**src/rtl/if_stage.sv**
```systemverilog
// Instruction fetch stage: PC register, next-PC selection and the IF/ID
// pipeline register. A short boot sequence holds fetch after reset.
// Optional build macro IF_PERF_CNT_EN adds saturating stall, bubble and
// fetch counters.
module if_stage #(
  parameter logic [31:0] RESET_VECTOR = 32'h0000_0000,
  parameter int          BOOT_WAIT    = 2,
  parameter logic [31:0] NOP_INSTR    = 32'h0000_0013
) (
  input  logic        clk,
  input  logic        rst_n,
  input  logic        stall,
  input  logic        flush_ID,
  input  logic        redirect_en,
  input  logic [31:0] redirect_pc,
  output logic [31:0] imem_addr,
  input  logic [31:0] imem_rdata,
  output logic [31:0] if_id_pc,
  output logic [31:0] if_id_pc4,
  output logic [31:0] if_id_instr,
  output logic        if_id_valid,
`ifdef IF_PERF_CNT_EN
  output logic [31:0] perf_stall_cnt,
  output logic [31:0] perf_flush_cnt,
  output logic [31:0] perf_fetch_cnt,
`endif
  output logic        misalign_err
);

  typedef enum logic {
    BOOT = 1'b0,
    RUN  = 1'b1
  } state_t;

  // Last boot counter value before fetching starts; unused when BOOT_WAIT is 0.
  localparam logic [31:0] BOOT_LAST = 32'(BOOT_WAIT - 1);

  state_t      state_q, state_d;
  logic [31:0] boot_cnt_q, boot_cnt_d;
  logic [31:0] pc_q, pc_d;
  logic [31:0] pc_plus4;
  logic [31:0] id_pc_d, id_pc4_d, id_instr_d;
  logic        id_valid_d;
  logic        misalign_d;
  logic        run;
  logic        do_stall;
  logic        do_redirect;
  logic        do_flush;
  logic        do_fetch;

  assign pc_plus4  = pc_q + 32'd4;
  assign imem_addr = pc_q;

  // With BOOT_WAIT of 0 the boot state is transparent and the first edge
  // after reset already fetches.
  assign run         = (state_q == RUN) || (BOOT_WAIT == 0);
  assign do_stall    = run && stall;
  assign do_redirect = run && !stall && redirect_en;
  assign do_flush    = run && !stall && !redirect_en && flush_ID;
  assign do_fetch    = run && !stall && !redirect_en && !flush_ID;

  // Boot sequencing state and wait counter.
  always_ff @(posedge clk or negedge rst_n) begin
    if (!rst_n) begin
      state_q    <= BOOT;
      boot_cnt_q <= 32'd0;
    end else begin
      state_q    <= state_d;
      boot_cnt_q <= boot_cnt_d;
    end
  end

  // Next boot state, next PC and next IF/ID contents by event priority.
  always_comb begin
    state_d    = state_q;
    boot_cnt_d = boot_cnt_q;
    pc_d       = pc_q;
    id_pc_d    = if_id_pc;
    id_pc4_d   = if_id_pc4;
    id_instr_d = if_id_instr;
    id_valid_d = if_id_valid;
    misalign_d = 1'b0;

    if (state_q == BOOT) begin
      boot_cnt_d = boot_cnt_q + 32'd1;
      if ((BOOT_WAIT == 0) || (boot_cnt_q == BOOT_LAST)) begin
        state_d = RUN;
      end
    end

    if (do_stall) begin
      if (flush_ID) begin
        id_valid_d = 1'b0;
        id_instr_d = NOP_INSTR;
      end
    end else if (do_redirect) begin
      pc_d       = {redirect_pc[31:2], 2'b00};
      id_valid_d = 1'b0;
      id_instr_d = NOP_INSTR;
      misalign_d = |redirect_pc[1:0];
    end else if (do_flush) begin
      pc_d       = pc_plus4;
      id_valid_d = 1'b0;
      id_instr_d = NOP_INSTR;
    end else if (do_fetch) begin
      pc_d       = pc_plus4;
      id_pc_d    = pc_q;
      id_pc4_d   = pc_plus4;
      id_instr_d = imem_rdata;
      id_valid_d = 1'b1;
    end
  end

  // PC, IF/ID pipeline register and misalignment pulse.
  always_ff @(posedge clk or negedge rst_n) begin
    if (!rst_n) begin
      pc_q         <= RESET_VECTOR;
      if_id_pc     <= 32'd0;
      if_id_pc4    <= 32'd0;
      if_id_instr  <= NOP_INSTR;
      if_id_valid  <= 1'b0;
      misalign_err <= 1'b0;
    end else begin
      pc_q         <= pc_d;
      if_id_pc     <= id_pc_d;
      if_id_pc4    <= id_pc4_d;
      if_id_instr  <= id_instr_d;
      if_id_valid  <= id_valid_d;
      misalign_err <= misalign_d;
    end
  end

`ifdef IF_PERF_CNT_EN
  // Saturating event counters; a bubble is counted whenever redirect or
  // flush_ID squashes IF/ID, including a flush during a stall.
  always_ff @(posedge clk or negedge rst_n) begin
    if (!rst_n) begin
      perf_stall_cnt <= 32'd0;
      perf_flush_cnt <= 32'd0;
      perf_fetch_cnt <= 32'd0;
    end else begin
      if (do_stall && (perf_stall_cnt != 32'hFFFF_FFFF)) begin
        perf_stall_cnt <= perf_stall_cnt + 32'd1;
      end
      if ((do_redirect || (run && flush_ID)) && (perf_flush_cnt != 32'hFFFF_FFFF)) begin
        perf_flush_cnt <= perf_flush_cnt + 32'd1;
      end
      if (do_fetch && (perf_fetch_cnt != 32'hFFFF_FFFF)) begin
        perf_fetch_cnt <= perf_fetch_cnt + 32'd1;
      end
    end
  end
`endif

endmodule

```
**config.mk**
```make
export PLATFORM = asap7
export DESIGN_NAME = if_stage
export DESIGN_NICKNAME = d
export VERILOG_FILES = /design/src/rtl/if_stage.sv
export SDC_FILE = /design/constraint.sdc
export NUM_CORES = 1
export LEC_CHECK = 0
export ABC_AREA = 1
export BUFFER_PORTS_ARGS = -buffer_cell BUFx4_ASAP7_75t_R
export CORE_ASPECT_RATIO = 0.7
export CORE_MARGIN = 1
export CORE_UTILIZATION = 50
export CORNER = TC
export DETAILED_ROUTE_END_ITERATION = 16
export PLACE_DENSITY = 0.8
export SYNTH_ARGS = -nofsm -noshare
export SYNTH_HDL_FRONTEND = slang
export SYNTH_SLANG_ARGS = --single-unit
```
**constraint.sdc**
```tcl
# times in ps, capacitances in fF
create_clock -name clk -period 430 [get_ports clk]
set_clock_uncertainty 5 [all_clocks]
set_input_delay 86 -clock clk [delete_from_list [all_inputs] [get_ports clk]]
set_output_delay 86 -clock clk [all_outputs]
set_load 2 [all_outputs]
```
==> metrics.yaml, run 1 <==
worst-path-buf-inv: 2
holdBufCountCts: 0
cts_resized: 0
synthTopCellsByCount: "174 x INVx1, 157 x DFFASRHQNx1, 93 x NOR2x1, 88 x AO21x1, 68 x NAND2x1"
routed_wl_um: 2950
clock_latency_ps: 88
final-seq-area_sq_um: 59.5
grt_max_degree: 87
required_ps: 339
yosysTopAreaCell: "DFFASRHQNx1"
cp_top_family: "buffers and inverters"
clk_pin_slew_ps: 18
peakVddDrop_mv: 3.95
slowest_delay_ps: 79
final_net_count: 1342
reg2regPathDepth: 6
power.total_mw: 1.14
finalMaxSlewViolations: 0
vias: 9680
drive_above_1_share: 0.259
die_area_sq_um: 325
synth-async-reset-ratio: 1.00
synthToLayoutAreaGrowth_pct: 26.4
synth-seq-area-share: 0.465
status: "finished clean"
postCtsSetupBuffers: 0
ys_warn_count: 1
max_clock_freq_ghz: 2.97
slew-limit-headroom: 0.408
path_class: "flip-flop to output port"
grt_pass1_wl_um: 4550
fp.dieW_um: 21.1
setup_viol: 0
crit_path_end_kind: "output port"
die_h_um: 15.4
first_pass_iters: 4
cts_sinks: 157
rsz0062_at_grt: "false"
globalplace.congestion: 0.586
cp_max_fo: 4
multiInputGateArea_sq_um: 57.1
p_leak_nw: 115
boundaryPins: 199
insertedDiodeCount: 0
gr-total-overflow: 0
syn-instance-count: 934
powerDensity_mw_per_mm2: 7040
dpl_worst_slack_ps: 94.0
ys_seq_elements: 157
grt_pass1_vias: 8499
ant_nets: 0
fin_crit_sh: 0.783
min_period_ps: 336
crit_chain: "INVx1 -> BUFx4"
drt-initial-drc-count: 211
vias_per_cell: 6.99
clockBufferDepth: 2
core_sq_um: 252
slowest_stage: "DFFASRHQNx1"
yosys_most_used_dff: "DFFASRHQNx1"
hold_viol: 0
fp-row-count: 49
cap_violations: 0
nFillCells: 1336
drc: 0
track_usage: 0.111
tritoncts: "built"
syn_area_sq_um: 128
totalNegativeSetupSlack_ps: 0
port_buffers: 192
wl_per_cell_um: 2.13
yosysTopAreaCellShare: 0.465
place_area_sq_um: 155
worst_setup_path_start_kind: "flip-flop"
synthTopCellsByArea: "DFFASRHQNx1 46%, NOR2x1 6.4%, AO21x1 6.0%"
path_depth: 2
cp.arrival_ps: 246
ys_types: 32
setup_ws_ps: 93.5
hold_path.class: "primary input to async pin"
h-tree-depth: 4
cts-root-buf: "BUFx4"
whs_ps: 7.04
start_util: 0.508
cts_buffers: 17
yosysMostFrequentCell: "INVx1"
tightest_slew_ps: 189
syn_avg_cell_area_sq_um: 0.137
final_cell_area_sq_um: 162
post-dp-hpwl_um: 2280
[per-stage QoR]
step | instances | util
4_1_cts | 1384 | 0.641
3_3_place_gp | 1352 | 0.616
5_1_grt | 1384 | 0.641
2_1_floorplan | 1095 | -
3_5_place_dp | 1352 | 0.616
6_report | 1384 | 0.641
[routing by layer]
metal | GRT usage | vias to the layer above | wire [um]
M1 | - | 3487 | -
M2 | 0.302 | 5236 | 1200
M3 | 0.183 | 841 | 1200
M4 | 0.0367 | 116 | 443
M5 | 0.0279 | 0 | 106
M6 | 0 | 0 | 0
M7 | 0 | - | 0
[final timing paths]
path	slack, ps	startpoint	to
max	94	imem_addr[24]$_DFFE_PN0P_	imem_addr[24]
min	7	rst_n	if_id_pc4[2]$_DFFE_PN0P_
max reg2reg	95	run$_DFF_PN0_	if_id_pc4[6]$_DFFE_PN0P_
min reg2reg	52	if_id_pc4[27]$_DFFE_PN0P_	if_id_pc4[27]$_DFFE_PN0P_
max in group asynchronous	277	rst_n	if_id_pc4[8]$_DFFE_PN0P_
min in group clk	21	imem_rdata[4]	if_id_instr[4]$_DFFE_PN1P_
[sequential cells by signal (all words and copies together) (netlist names)]
| name | flops |
|---|---|
| run | 1 |
| imem_addr | 30 |
| boot_cnt_q | 32 |
| misalign_err | 1 |
| if_id_pc4 | 30 |
| if_id_instr | 32 |
| if_id_pc | 30 |
| if_id_valid | 1 |
[area by class of cell]
type,instances,area share
sequential,157,0.368
multi-input combinational,553,0.353
timing repair buffer,206,0.131
inverter,175,0.0475
tie,163,0.0441
clock buffer,19,0.0233
tap,98,0.0177
clock inverter,13,0.0155
[where the power goes]
group,switching (mW),internal [mW]
Sequential,0.0343,0.379
Combinational,0.170,0.156
Clock,0.196,0.203
[cells by family after synthesis]
kind of cell / after synthesis / synth area share
AO/OA/AOI/OAI: 214 / 0.175
XOR/XNOR: 42 / 0.0530
buffers and inverters: 222 / 0.0883
flip-flops: 157 / 0.465
other: 2 / 0.000683
AND/OR/NAND/NOR: 297 / 0.218
[cells in the final DEF (no fill, tap or decap), types with 5 or more instances in the layout]
master	netlist	routed
AO21x1	88	88
AOI21x1	28	28
AND3x1	59	59
AND2x2	29	29
TIELOx1	1	6
NOR3x1	6	6
BUFx3	3	9
OR2x2	5	5
OA21x2	11	11
NAND2x1	68	68
BUFx10	1	19
TIEHIx1	1	157
OR4x1	12	12
INVx1	174	173
NOR2x1	93	93
NAND3x1	11	11
BUFx4	1	193
DFFASRHQNx1	157	157
OAI21x1	50	50
AO32x1	29	29
XOR2x2	38	38
Power figures use the tool's default switching activity.
==> inputs of run 2 (changes only) <==
--- a/config.mk
+++ b/config.mk
@@ -5,7 +5,7 @@
 export SDC_FILE = /design/constraint.sdc
 export NUM_CORES = 1
 export LEC_CHECK = 0
-export ABC_AREA = 1
+export ABC_AREA = 0
 export BUFFER_PORTS_ARGS = -buffer_cell BUFx4_ASAP7_75t_R
 export CORE_ASPECT_RATIO = 0.7
 export CORE_MARGIN = 1
==> constraint.sdc (replaced) <==
# times in ps, capacitances in fF
create_clock -name clk -period 310 [get_ports clk]
set_clock_uncertainty 5 [all_clocks]
set_input_delay 62 -clock clk [delete_from_list [all_inputs] [get_ports clk]]
set_output_delay 62 -clock clk [all_outputs]
set_load 2 [all_outputs]
==> metrics.yaml, run 2 <==
status: "finished clean"
grt_max_degree: 56
fp.dieW_um: 20.6
path_class: "flip-flop to flip-flop"
worst-path-buf-inv: 0
rsz0062_at_grt: "false"
final_cell_area_sq_um: 160
synthTopCellsByArea: "DFFASRHQNx1 49%, INVx1 4.8%, OA21x2 4.4%"
start_util: 0.514
grtUsagem3: 0.199
powerDensity_mw_per_mm2: 9880
fp-row-count: 47
ys_warn_count: 1
cp_max_fo: 5
track_usage: 0.116
cts_sinks: 157
crit_path_end_kind: "flip-flop"
drc: 0
whs_ps: 10.0
hold_path.class: "primary input to flip-flop"
nFillCells: 1180
fin_crit_sh: 0.981
cp_top_family: "simple AND/OR/NAND/NOR gates"
p_leak_nw: 124
power.total_mw: 1.58
yosysMostFrequentCell: "DFFASRHQNx1"
clockBufferDepth: 2
drt-initial-drc-count: 333
top_usage_layer: "M2"
die_area_sq_um: 309
core_sq_um: 235
multiInputGateArea_sq_um: 51.0
slowest_delay_ps: 68
insertedDiodeCount: 0
layout_common_cells: "193 x BUFx4, 157 x DFFASRHQNx1, 157 x TIEHIx1"
crit_chain: "OR5x1 -> OR5x2 -> OR5x1 -> XOR2x2"
routed_wl_um: 2990
yosysTopAreaCellShare: 0.493
crit_top_cell: "OR5x1"
m4_usage: 0.0709
grt_pass1_wl_um: 4570
setup_viol: 0
min_period_ps: 304
synthToLayoutAreaGrowth_pct: 32.8
place_area_sq_um: 152
gr-total-overflow: 0
globalplace.congestion: 0.600
vias_per_cell: 7.28
cap_violations: 0
syn-instance-count: 824
top_regs: "boot_cnt_q: 32 flops, if_id_instr: 32 flops"
vias: 9852
tightest_slew_ps: 107
ant_nets: 0
post-dp-hpwl_um: 2210
slew-limit-headroom: 0.665
ys_types: 34
finalNonFillerCells: 1353
max_clock_freq_ghz: 3.29
clk_pin_slew_ps: 16
cp.arrival_ps: 364
peakVddDrop_mv: 4.68
drive_above_1_share: 0.404
final_net_count: 1315
cts_buffers: 17
hold_viol: 0
yosysTopAreaCell: "DFFASRHQNx1"
synth-async-reset-ratio: 1.00
tritoncts: "built"
synth-seq-area-share: 0.493
clock_latency_ps: 87
die_h_um: 15.0
port_buffers: 192
h-tree-depth: 4
finalMaxSlewViolations: 0
grt_pass1_vias: 8566
worst_setup_path_start_kind: "flip-flop"
place_inst: 1281
synthTopCellsByCount: "157 x DFFASRHQNx1, 133 x INVx1, 53 x OR3x1, 52 x OA21x2, 49 x BUFx2"
slowest_stage: "OR5x2"
boundaryPins: 199
first_pass_iters: 4
ys_seq_elements: 157
cts-root-buf: "BUFx4"
syn_area_sq_um: 121
final-seq-area_sq_um: 59.5
final_common_cell: "BUFx4"
final_core_util: 0.682
wl_per_cell_um: 2.21
required_ps: 370
syn_avg_cell_area_sq_um: 0.146
yosys_most_used_dff: "DFFASRHQNx1"
globalRoutem2Util: 0.283
## run 2: cell count changes after synthesis, moves of 31 or more
cell and change:
AND3x1 -42, NAND2x1 -50, OA21x2 +41, OR3x1 +49, INVx1 -41, AO21x1 -44
OAI21x1 -31, OR2x2 +41, NOR2x1 -80
## run 2: report_power, final
| part | internal [mW] | switching, mW |
|---|---|---|
| Sequential | 0.531 | 0.0325 |
| Combinational | 0.251 | 0.233 |
| Clock | 0.302 | 0.235 |
## run 2: final timing paths
kind,startpoint,endpoint,slack (ps),cells after the start
setup / recovery,boot_cnt_q[11]$_DFFE_PN0N_,boot_cnt_q[26]$_DFFE_PN0N_,6,4
hold / removal,redirect_pc[1],misalign_err$_DFF_PN0_,10,2
setup reg to reg,boot_cnt_q[11]$_DFFE_PN0N_,boot_cnt_q[26]$_DFFE_PN0N_,6,4
hold reg to reg,if_id_pc4[3]$_DFFE_PN0P_,if_id_pc4[3]$_DFFE_PN0P_,53,1
max in group asynchronous,rst_n,if_id_pc[9]$_DFFE_PN0P_,174,4
min in group asynchronous,rst_n,if_id_pc[26]$_DFFE_PN0P_,17,3
## run 2: what timing repair did
| item | 4_1_cts | 5_1_grt |
|---|---|---|
| hold endpoints to repair | 38 | 24 |
| resized for setup | 0 | 3 |
| hold buffers | 12 | 24 |
| setup endpoints to repair | 0 | 8 |
| setup buffers | 0 | 3 |
## run 2: kinds of logic after synthesis
family                 share of synthesized area
AND/OR/NAND/NOR                            0.190
AO/OA/AOI/OAI                              0.184
buffers and inverters                     0.0848
flip-flops                                 0.493
XOR/XNOR                                  0.0480
other                                   0.000725
## run 2: final cells by class
type                            count  area share
Clock buffer                       24      0.0277
Clock inverter                      8     0.00409
Inverter                          134      0.0367
Multi-Input combinational cell    474       0.318
Sequential cell                   157       0.371
Tap cell                           94      0.0171
Tie cell                          163      0.0445
Timing Repair Buffer              299       0.181
## run 2: metrics by stage
step | TNS (ps) | setup slack [ps]
2_1_floorplan | -42.2 | -9.75
3_3_place_gp | 0 | 10.5
3_5_place_dp | 0 | 7.31
4_1_cts | 0 | 0.923
5_1_grt | 0 | 0.128
6_report | 0 | 5.83
## run 2: layer usage
| metal | vias to the layer above | wire [um] |
|---|---|---|
| M7 | - | 0 |
| M1 | 3513 | - |
| M4 | 102 | 567 |
| M2 | 5308 | 1050 |
| M6 | 0 | 0 |
| M3 | 929 | 1290 |
| M5 | 0 | 76 |
==> inputs of run 3 (changes only) <==
--- a/config.mk
+++ b/config.mk
@@ -9,10 +9,10 @@
 export BUFFER_PORTS_ARGS = -buffer_cell BUFx4_ASAP7_75t_R
 export CORE_ASPECT_RATIO = 0.7
 export CORE_MARGIN = 1
-export CORE_UTILIZATION = 50
+export CORE_UTILIZATION = 56
 export CORNER = TC
 export DETAILED_ROUTE_END_ITERATION = 16
-export PLACE_DENSITY = 0.8
+export PLACE_DENSITY = 0.87
 export SYNTH_ARGS = -nofsm -noshare
 export SYNTH_HDL_FRONTEND = slang
 export SYNTH_SLANG_ARGS = --single-unit
==> metrics.yaml, run 3 (synthesis gave the netlist of run 2 again) <==
status: "finished clean"
slowest_stage: "OR5x1"
gr-total-overflow: 0
globalRoutem2Util: 0.306
crit_chain: "OR5x1 -> OR3x1 -> BUFx3 -> OAI21x1 -> AO22x1"
ant_nets: 0
max_clock_freq_ghz: 3.27
hold_path.class: "primary input to async pin"
rsz0062_at_grt: "false"
grt_pass1_vias: 8525
clockBufferDepth: 2
setup_viol: 0
cp_max_fo: 9
hold_viol: 0
timing.reg2reg.setup_slack_ps: 5
min_period_ps: 305
h-tree-depth: 4
synthToLayoutAreaGrowth_pct: 33.0
layout_common_cells: "193 x BUFx4, 157 x DFFASRHQNx1, 157 x TIEHIx1"
grt_max_degree: 65
insertedDiodeCount: 0
cts_buffers: 17
final_cell_area_sq_um: 161
slew-limit-headroom: 0.615
finalMaxSlewViolations: 0
cp.arrival_ps: 364
cap_violations: 0
m4_usage: 0.0738
worst_setup_path_start_kind: "flip-flop"
core_sq_um: 213
grtUsagem3: 0.218
track_usage: 0.125
clk_pin_slew_ps: 18
cts-root-buf: "BUFx4"
drt-initial-drc-count: 262
top_regs: "boot_cnt_q: 32 flops, if_id_instr: 32 flops"
port_buffers: 192
tightest_slew_ps: 123
fp.dieW_um: 19.5
post-dp-hpwl_um: 2200
final_net_count: 1313
vias: 9823
fp-row-count: 45
first_pass_iters: 4
place_area_sq_um: 152
drive_above_1_share: 0.404
vias_per_cell: 7.30
final_common_cell: "BUFx4"
required_ps: 369
drc: 0
p_leak_nw: 124
clock_latency_ps: 85
fin_crit_sh: 0.985
tritoncts: "built"
boundaryPins: 199
die_area_sq_um: 279
path_class: "flip-flop to flip-flop"
crit_path_end_kind: "flip-flop"
final_core_util: 0.755
r2r_end: "if_id_pc4[21]$_DFFE_PN0P_"
globalplace.congestion: 0.603
grt_pass1_wl_um: 4490
powerDensity_mw_per_mm2: 9840
peakVddDrop_mv: 4.96
start_util: 0.568
rr_startpoint: "imem_addr[8]$_DFFE_PN0P_"
slowest_delay_ps: 75
top_usage_layer: "M2"
routed_wl_um: 2960
wl_per_cell_um: 2.20
reg2regPathDepth: 5
cts_sinks: 157
die_h_um: 14.3
-- run 3: cell types whose count changed in the layout (fill, tap and decap cells not counted), sizes merged --
| cell | previous run | this run |
|---|---|---|
| BUF | 323 | 318 |
| INV | 142 | 145 |
| OR5 | 24 | 23 |
-- run 3: per-stage QoR --
stage | instances | hold slack, ps | total power, mW | worst slack (ps) | setup TNS [ps]
floorplan | 985 | 30.3 | 0.842 | -9.75 | -42.2
global placement | 1273 | 51.8 | 1.04 | -8.29 | -35.7
detailed placement | 1273 | 52.5 | 1.05 | -10.8 | -53.2
CTS | 1309 | 0.655 | 1.57 | 3.33 | 0
global route | 1346 | 0.957 | 1.62 | 0.907 | 0
finish | 1346 | 2.06 | 1.58 | 4.58 | 0
-- run 3: layer usage --
| layer | vias up | wire length (um) |
|---|---|---|
| M7 | - | 0 |
| M6 | 0 | 1 |
| M5 | 2 | 72 |
| M4 | 109 | 567 |
| M3 | 960 | 1320 |
| M2 | 5248 | 996 |
| M1 | 3504 | - |
-- run 3: final cells by class --
class	count	area [sq um]
clock buffer	20	3.92
sequential	157	59.5
multi-input combinational	473	50.9
clock inverter	11	1.04
timing repair buffer	298	29.5
tie	163	7.13
fill	978	52.1
inverter	134	5.89
tap	90	2.62
-- run 3: power breakdown --
part | internal, mW | total, mW | switching, mW
clock network | 0.279 | 0.525 | 0.246
registers | 0.531 | 0.564 | 0.0325
logic | 0.257 | 0.492 | 0.235
-- run 3: repair_timing --
item	CTS	global route
setup endpoints to repair	6	10
hold endpoints to repair	39	30
pin swaps	1	0
setup buffers	1	7
resized for setup	1	3
hold buffers	4	30
-- run 3: worst max-delay path by stage --
stage | start | end | slack, ps | depth (start not counted)
floorplan | boot_cnt_q[9]$_DFFE_PN0N_ | boot_cnt_q[25]$_DFFE_PN0N_ | -10 | 5
global route | imem_addr[8]$_DFFE_PN0P_ | if_id_pc4[21]$_DFFE_PN0P_ | 0.9 | 5
global placement | boot_cnt_q[11]$_DFFE_PN0N_ | boot_cnt_q[25]$_DFFE_PN0N_ | -8 | 4
detailed placement | boot_cnt_q[11]$_DFFE_PN0N_ | boot_cnt_q[29]$_DFFE_PN0N_ | -11 | 4
finish | imem_addr[8]$_DFFE_PN0P_ | if_id_pc4[21]$_DFFE_PN0P_ | 5 | 5
CTS | boot_cnt_q[5]$_DFFE_PN0N_ | boot_cnt_q[26]$_DFFE_PN0N_ | 3 | 4
-- run 3: worst max-delay path: cells and delay by family, from the launching register on --
family                 cells  cell delay (ps)
AOI/OAI and AO/OA          2               41
and+or+nand+nor            2              137
buffers and inverters      1               37
DFF                        1               63
